**src/rtl/serial_sub4.sv**
```systemverilog
// Bit-serial subtractor: d = a - b - bi, one bit per clock, LSB first, start/busy/done handshake.
// Optional signed-overflow output ovf is built only when SERIAL_SUB_OVF_EN is defined.
module serial_sub4 #(
  parameter int WIDTH = 4
) (
  input  logic             clk,
  input  logic             rst,
  input  logic             start,
  input  logic [WIDTH-1:0] a,
  input  logic [WIDTH-1:0] b,
  input  logic             bi,
  output logic             busy,
  output logic             done,
  output logic [WIDTH-1:0] d,
`ifdef SERIAL_SUB_OVF_EN
  output logic             bo,
  output logic             ovf
`else
  output logic             bo
`endif
);

  localparam int CNT_W = (WIDTH > 2) ? $clog2(WIDTH) : 1;

  localparam logic [1:0] S_IDLE  = 2'd0;
  localparam logic [1:0] S_SHIFT = 2'd1;
  localparam logic [1:0] S_DONE  = 2'd2;

  logic [1:0]       state_q, state_d;
  logic [WIDTH-1:0] a_q, a_d;
  logic [WIDTH-1:0] b_q, b_d;
  logic [WIDTH-1:0] d_q, d_d;
  logic [CNT_W-1:0] cnt_q, cnt_d;
  logic             br_q, br_d;
  logic             bo_q, bo_d;
  logic             diff_bit;
  logic             br_nxt;
  logic             last_bit;
`ifdef SERIAL_SUB_OVF_EN
  logic             ovf_q, ovf_d;
`endif

  // Single full-subtractor cell working on the LSBs of the operand shift registers.
  assign diff_bit = a_q[0] ^ b_q[0] ^ br_q;
  assign br_nxt   = (~a_q[0] & b_q[0]) | (~(a_q[0] ^ b_q[0]) & br_q);
  assign last_bit = (cnt_q == CNT_W'(WIDTH - 1));

  always_comb begin
    state_d = state_q;
    a_d     = a_q;
    b_d     = b_q;
    d_d     = d_q;
    cnt_d   = cnt_q;
    br_d    = br_q;
    bo_d    = bo_q;
`ifdef SERIAL_SUB_OVF_EN
    ovf_d   = ovf_q;
`endif
    case (state_q)
      S_IDLE, S_DONE: begin
        if (start) begin
          state_d = S_SHIFT;
          a_d     = a;
          b_d     = b;
          br_d    = bi;
          cnt_d   = '0;
        end else begin
          state_d = S_IDLE;
        end
      end
      S_SHIFT: begin
        a_d   = a_q >> 1;
        b_d   = b_q >> 1;
        br_d  = br_nxt;
        d_d   = {diff_bit, d_q[WIDTH-1:1]};
        cnt_d = cnt_q + CNT_W'(1);
        if (last_bit) begin
          state_d = S_DONE;
          bo_d    = br_nxt;
`ifdef SERIAL_SUB_OVF_EN
          // On the last bit a_q[0]/b_q[0] hold the original sign bits and diff_bit is d[MSB].
          ovf_d   = (a_q[0] ^ b_q[0]) & (diff_bit ^ a_q[0]);
`endif
        end
      end
      default: state_d = S_IDLE;
    endcase
  end

  always_ff @(posedge clk) begin
    if (rst) begin
      state_q <= S_IDLE;
      d_q     <= '0;
      cnt_q   <= '0;
      br_q    <= 1'b0;
      bo_q    <= 1'b0;
`ifdef SERIAL_SUB_OVF_EN
      ovf_q   <= 1'b0;
`endif
    end else begin
      state_q <= state_d;
      d_q     <= d_d;
      cnt_q   <= cnt_d;
      br_q    <= br_d;
      bo_q    <= bo_d;
`ifdef SERIAL_SUB_OVF_EN
      ovf_q   <= ovf_d;
`endif
    end
  end

  // Operand shift registers carry no state visible at the outputs, so they need no reset.
  always_ff @(posedge clk) begin
    a_q <= a_d;
    b_q <= b_d;
  end

  assign busy = (state_q == S_SHIFT);
  assign done = (state_q == S_DONE);
  assign d    = d_q;
  assign bo   = bo_q;
`ifdef SERIAL_SUB_OVF_EN
  assign ovf  = ovf_q;
`endif

endmodule

```
**config.mk**
```make
export PLATFORM = ihp-sg13g2
export DESIGN_NAME = serial_sub4
export DESIGN_NICKNAME = d
export VERILOG_FILES = /design/src/rtl/serial_sub4.sv
export SDC_FILE = /design/constraint.sdc
export NUM_CORES = 1
export LEC_CHECK = 0
export ABC_AREA = 1
export BUFFER_PORTS_ARGS = -buffer_cell sg13g2_buf_2
export CAP_MARGIN = 30
export CORE_AREA = 18 18 81 84
export CTS_CLUSTER_SIZE = 7
export DETAILED_ROUTE_END_ITERATION = 8
export DIE_AREA = 0 0 99 102
export PLACE_DENSITY = 0.72
export REMOVE_ABC_BUFFERS = 1
export SKIP_LAST_GASP = 1
export SYNTH_ARGS = -nofsm -noshare
export SYNTH_HDL_FRONTEND = slang
export SYNTH_SLANG_ARGS = --single-unit
export TNS_END_PERCENT = 5
```
**constraint.sdc**
```tcl
create_clock -name clk -period 0.8 [get_ports clk]
set_input_delay 0.16 -clock clk [delete_from_list [all_inputs] [get_ports clk]]
set_output_delay 0.16 -clock clk [all_outputs]
set_load 0.02 [all_outputs]
```
==> results_dict.tcl, run 1 <==
set metrics [dict create \
    die_width_um 99 \
    cell_internal_pwr_uw 1590 \
    seqPwrFrac_pct 69.9 \
    hp-class "in -> reg" \
    finalSetupViolCount 0 \
    path_class "reg -> out" \
    yosysTopAreaCellShare_pct 57.1 \
    cts_root_buf "buf_2" \
    dp_worst_setup_slack_ns -0.0219 \
    wl_metal4_um 83 \
    dr.pass1.iters 4 \
    cts_tree "built" \
    status "complete, no violations" \
    hold_viol_final 0 \
    arrival_ns 0.63 \
    vdd.ir_drop.worst_mv 3.66 \
    drc 0 \
    clk_pin_slew_ns 0.05 \
    wirelength_metal2_um 1360 \
    die_area_mm2 0.0101 \
    synth_common_cells "dfrbpq_1, nor3_1, nor2_1" \
    drtAntennaViolNets 0 \
    first_global_vias 778 \
    slowest_delay_ns 0.21 \
    rsz0062_at_grt "yes" \
    synth_xor_xnor_area_share_pct 0.940 \
    fmax_mhz 1260 \
    grt.total_usage_pct 4.23 \
    vias_per_cell 4.83 \
    cp_max_fo 2 \
    synth_cell_types 18 \
    syn-cell-area_mm2 0.00154 \
    drive_above_1_share_pct 27.2 \
    antenna_found_initial 0 \
    synth-simple-area-share_pct 25.1 \
    slew_violations 0 \
    ios 19 \
    nWellTaps 0 \
    ys_ff_latch 18 \
    coreArea_mm2 0.00401 \
    drt-total-wl_um 2670 \
    finClkSkew_ns 0.00266 \
    synth_compound_area_share_pct 10.8 \
    syn_area_per_cell_um2 15.9 \
    synth_cells 97 \
    p_leak_uw 0.130 \
    vias 729 \
    final_cells 151 \
    wl_metal3_um 1220 \
    synth.most_common_cell "dfrbpq_1" \
    rows 17 \
    synth_warnings 1 \
    overflow 0 \
    sw_frac_of_total_pct 19.0 \
    cts_num_sinks 18 \
    drv_fanout 0 \
    finalPower_uw 1970 \
    grt_max_degree 8 \
    cts_buffers 5 \
    crit_path_end_kind "output port" \
    die_h_um 102 \
    n_antenna_cell 0 \
    fin_crit_sh_pct 98.9 \
    dpl.hpwl_um 2140 \
    cts_max_level 2 \
    relSlewSlack_pct 94.3 \
    dp_cells 141 \
    finalNetCount 163 \
    synthFlopType "dfrbpq_1" \
    powerDensity_mw_per_mm2 970 \
    power_frac_clock_pct 16.3 \
    synth_comb_area_leader "simple AND/OR/NAND/NOR gates" \
    reg2reg_slack_ns 0.009 \
    wl_per_cell_um 17.7 \
    clock_latency_ns 0.19 \
    synth_largest_area_cell "dfrbpq_1" \
    crit_slowest_cell "dfrbpq_2" \
    areaGrowthSynthToFinish_pct 31.1 \
    drt_iter0_drc 38 \
    grt_pass1_wl_um 4450 \
    port_buffers 18 \
    p_switching_uw 374 \
    worst_slack_ns 0.00871 \
    critPathRequiredTime_ns 0.64 \
    worstMarginPinSlew_ns 0.143 \
    initial_utilization_pct 38.5 \
    place.gp.congestion 0.491 \
    yosys-top-cells-area "dfrbpq_1, nor3_1, nor2_1" \
    maxCapViolCount 0 \
    muxShareOfSynthArea_pct 0 \
    startpoint_type "register" \
    p_comb_share_pct 13.8 \
    crit_chain "inv_4 -> nor2_2 -> buf_2 -> buf_8" \
    fin_crit_ns 0.791 \
    yosysSeqAreaShare_pct 57.1 \
    cts_buffer_depth 2 \
]
power groups by stage:
| stage | registers, uW | logic, uW | clock network [uW] |
|---|---|---|---|
| global route | 1380 | 310 | 382 |
| CTS | 1370 | 264 | 339 |
| detailed placement | 1390 | 250 | 0 |
| finish | 1370 | 271 | 320 |
| global placement | 1390 | 244 | 0 |
| floorplan | 1390 | 146 | 0 |
cell usage in the layout (no fill, tap or decap), drive strengths merged:
cell,instances
a21o,1
a21oi,9
buf,38
dfrbpq,18
inv,11
nand2,10
nand2b,1
nand3,3
nor2,15
nor2b,1
nor3,16
o21ai,8
or2,1
tiehi,18
xnor2,1
state kept, by name, indices dropped and copies added (netlist names):
name and count:
bo 1, cnt_q 2, state_q 2, br_q 1, a_q 4, b_q 4
d 4
per-stage QoR:
stage          hold slack, ns  util [%]  area, um2  TNS, ns
2_1_floorplan           0.213         -       1630   -0.307
3_3_place_gp            0.275      47.5       1900        0
3_5_place_dp            0.280      47.5       1900  -0.0226
4_1_cts                 0.109      49.8       2000  -0.0617
5_1_grt                0.0832      50.5       2020   -0.587
6_report                0.117      50.5       2020        0
area by class of cell:
type / count / area, um2
fillers: 260 / 1980
flip-flops and latches: 18 / 884
multi-input cells: 66 / 584
repair buffers: 33 / 314
tie cells: 18 / 131
inverters: 9 / 56.2
clock buffers: 5 / 45.4
clock inverters: 2 / 10.9
logic make-up after synthesis:
family                 Yosys count
XOR/XNOR                         1
AND/OR/NAND/NOR                 47
AO/OA/AOI/OAI                   18
flip-flops                      18
buffers and inverters           12
other                            1
critical path, delay by kind of cell (launching register included):
family                 cells  cell delay, ns
AND/OR/NAND/NOR            1            0.05
flip-flops                 1            0.21
buffers and inverters      3            0.19
worst paths after layout:
path / from / endpoint / depth (start not counted)
hold reg to reg: d[0]$_SDFFE_PP0P_ / d[0]$_SDFFE_PP0P_ / 2
setup / recovery: state_q[0]$_SDFFE_PP0P_ / busy / 4
setup reg to reg: state_q[0]$_SDFFE_PP0P_ / d[2]$_SDFFE_PP0P_ / 5
hold / removal: rst / cnt_q[0]$_SDFFE_PP0P_ / 2
layer usage:
metal / track usage (%) / part of all wire, %
Metal5: 0 / 0
Metal4: 0 / 3.1
Metal3: 6.87 / 46
Metal2: 10.4 / 51
repair_timing:
| action | CTS | global route |
|---|---|---|
| hold buffers | 0 | 0 |
| resized for setup | 4 | 7 |
| pin swaps | 1 | 1 |
| setup endpoints to repair | 3 | 19 |
| setup buffers | 3 | 1 |
No activity file was read; power rests on OpenSTA's default activity.
==> run 2: changes to the inputs <==
--- a/config.mk
+++ b/config.mk
@@ -6,13 +6,14 @@
 export NUM_CORES = 1
 export LEC_CHECK = 0
 export ABC_AREA = 1
+export ABC_CLOCK_PERIOD_IN_PS = 900
 export BUFFER_PORTS_ARGS = -buffer_cell sg13g2_buf_2
 export CAP_MARGIN = 30
 export CORE_AREA = 18 18 81 84
 export CTS_CLUSTER_SIZE = 7
 export DETAILED_ROUTE_END_ITERATION = 8
 export DIE_AREA = 0 0 99 102
-export PLACE_DENSITY = 0.72
+export PLACE_DENSITY = 0.7
 export REMOVE_ABC_BUFFERS = 1
 export SKIP_LAST_GASP = 1
 export SYNTH_ARGS = -nofsm -noshare
==> constraint.sdc (replaced) <==
create_clock -name clk -period 0.9 [get_ports clk]
set_input_delay 0.18 -clock clk [delete_from_list [all_inputs] [get_ports clk]]
set_output_delay 0.18 -clock clk [all_outputs]
set_load 0.02 [all_outputs]
==> run 2 against run 1 <==
Routed wire length rose by 3.1%. Power fell by 11%. Global-route usage barely moved. Largest cell class unchanged. Largest power group unchanged.
==> results_dict.tcl, run 2 (same netlist as run 1, synthesis figures left out) <==
set metrics [dict create \
    hold_buffers 0 \
    fmax_mhz 1170 \
    initial_utilization_pct 38.5 \
    regToRegStartpoint "state_q[0]$_SDFFE_PP0P_" \
    die_h_um 102 \
    drive_above_1_share_pct 24.2 \
    dp_worst_setup_slack_ns 0.0208 \
    slew_violations 0 \
    ios 19 \
    cts_num_sinks 18 \
    clock_latency_ns 0.19 \
    crit_path_end_kind "output port" \
    dpl.hpwl_um 2160 \
    hold_viol_final 0 \
    status "complete, no violations" \
    clk_pin_slew_ns 0.05 \
    coreArea_mm2 0.00401 \
    rows 17 \
    critPathRequiredTime_ns 0.72 \
    die_area_mm2 0.0101 \
    cts_buffers 5 \
    maxCapViolCount 0 \
    hp-class "in -> reg" \
    final_cells 149 \
    arrival_ns 0.68 \
    layout_commonest_cell "buf_2" \
    fin_crit_sh_pct 95.1 \
    worstMarginPinSlew_ns 0.181 \
    grt_max_degree 9 \
    n_antenna_cell 0 \
    cp-startpoint "state_q[0]$_SDFFE_PP0P_" \
    final_cell_mix "buf_2, tiehi, dfrbpq_1, nor3_1, nor2_1" \
    dp_cells 138 \
    antenna_found_initial 0 \
    holdCritStartpoint "rst" \
    vias 723 \
    drc 0 \
    power_frac_clock_pct 16.8 \
    finClkSkew_ns 0.00270 \
    rsz0062_at_grt "yes" \
    vdd.ir_drop.worst_mv 5.28 \
    areaGrowthSynthToFinish_pct 30.2 \
    dr.pass1.iters 4 \
    die_width_um 99 \
    place.gp.congestion 0.475 \
    cts_buffer_depth 2 \
    cp_max_fo 3 \
    overflow 0 \
    finalSetupViolCount 0 \
    cell_internal_pwr_uw 1410 \
    cts_max_level 2 \
    drt_iter0_drc 52 \
    vias_per_cell 4.85 \
    startpoint_type "register" \
    fin_crit_ns 0.856 \
    drv_fanout 0 \
    p_switching_uw 341 \
    grt.total_usage_pct 4.26 \
    cts_root_buf "buf_2" \
    port_buffers 18 \
    sw_frac_of_total_pct 19.5 \
    nWellTaps 0 \
    p_leak_uw 0.132 \
    worst_slack_ns 0.0444 \
    relSlewSlack_pct 92.8 \
    powerDensity_mw_per_mm2 873 \
    first_global_vias 760 \
    wl_per_cell_um 18.5 \
    drt-total-wl_um 2750 \
    drtAntennaViolNets 0 \
    p_comb_share_pct 13.7 \
    path_class "reg -> out" \
    cts_tree "built" \
    finalNetCount 161 \
    reg2reg_slack_ns 0.05 \
    seqPwrFrac_pct 69.4 \
    grt_pass1_wl_um 4510 \
]
## run 2: cell types whose count changed in the layout (fill, tap and decap cells not counted), moves of 2 or more
cell,change
nand2_1,+2
nor2_2,-2
nand2_2,-2
buf_2,-3
nor2_1,+2
## run 2: power groups by stage
| stage | Clock [uW] | Combinational (uW) | Sequential, uW |
|---|---|---|---|
| global route | 357 | 274 | 1220 |
| CTS | 311 | 227 | 1220 |
| global placement | 0 | 208 | 1230 |
| floorplan | 0 | 130 | 1230 |
| detailed placement | 0 | 216 | 1230 |
| finish | 295 | 241 | 1220 |
## run 2: routing by layer
metal	GRT usage, %	vias up	wire, um
Metal1	-	418	-
Metal5	0	-	0
Metal3	6.43	12	1170
Metal4	0	0	55
Metal2	11.0	293	1530
## run 2: area by class of cell
| type | instances | area, um2 |
|---|---|---|
| clock buffer | 5 | 45.4 |
| tie | 18 | 131 |
| timing repair buffer | 31 | 310 |
| clock inverter | 2 | 10.9 |
| multi-input combinational | 66 | 577 |
| inverter | 9 | 52.6 |
| fill | 246 | 2000 |
| sequential | 18 | 884 |
## run 2: final timing paths
| kind | depth (start not counted) | to |
|---|---|---|
| worst max register to register | 7 | bo$_SDFFE_PP0P_ |
| worst min-delay path | 2 | state_q[0]$_SDFFE_PP0P_ |
| worst min register to register | 2 | b_q[3]$_SDFFCE_PP0P_ |
| worst max-delay path | 4 | busy |
## run 2: timing repair
action / in CTS / in global routing
setup endpoints to repair: 2 / 10
gates resized for setup: 3 / 7
pin swaps: 1 / 1
setup buffers: 2 / 2
## run 2: critical path, cell delays in order, from the launching register on
cell	delay, ns
dfrbpq_2	0.21
inv_2	0.04
nor2_2	0.08
buf_8	0.09
buf_8	0.07
## run 2: metrics by stage
| step | area (um2) | TNS [ns] | hold WS [ns] | power (uW) | utilization, % |
|---|---|---|---|---|---|
| detailed placement | 1870 | 0 | 0.285 | 1450 | 46.6 |
| floorplan | 1630 | 0 | 0.233 | 1360 | - |
| finish | 2010 | 0 | 0.122 | 1750 | 50.1 |
| global placement | 1870 | 0 | 0.275 | 1440 | 46.6 |
| global route | 2010 | -0.0585 | 0.0892 | 1850 | 50.1 |
| CTS | 1960 | 0 | 0.111 | 1760 | 48.8 |
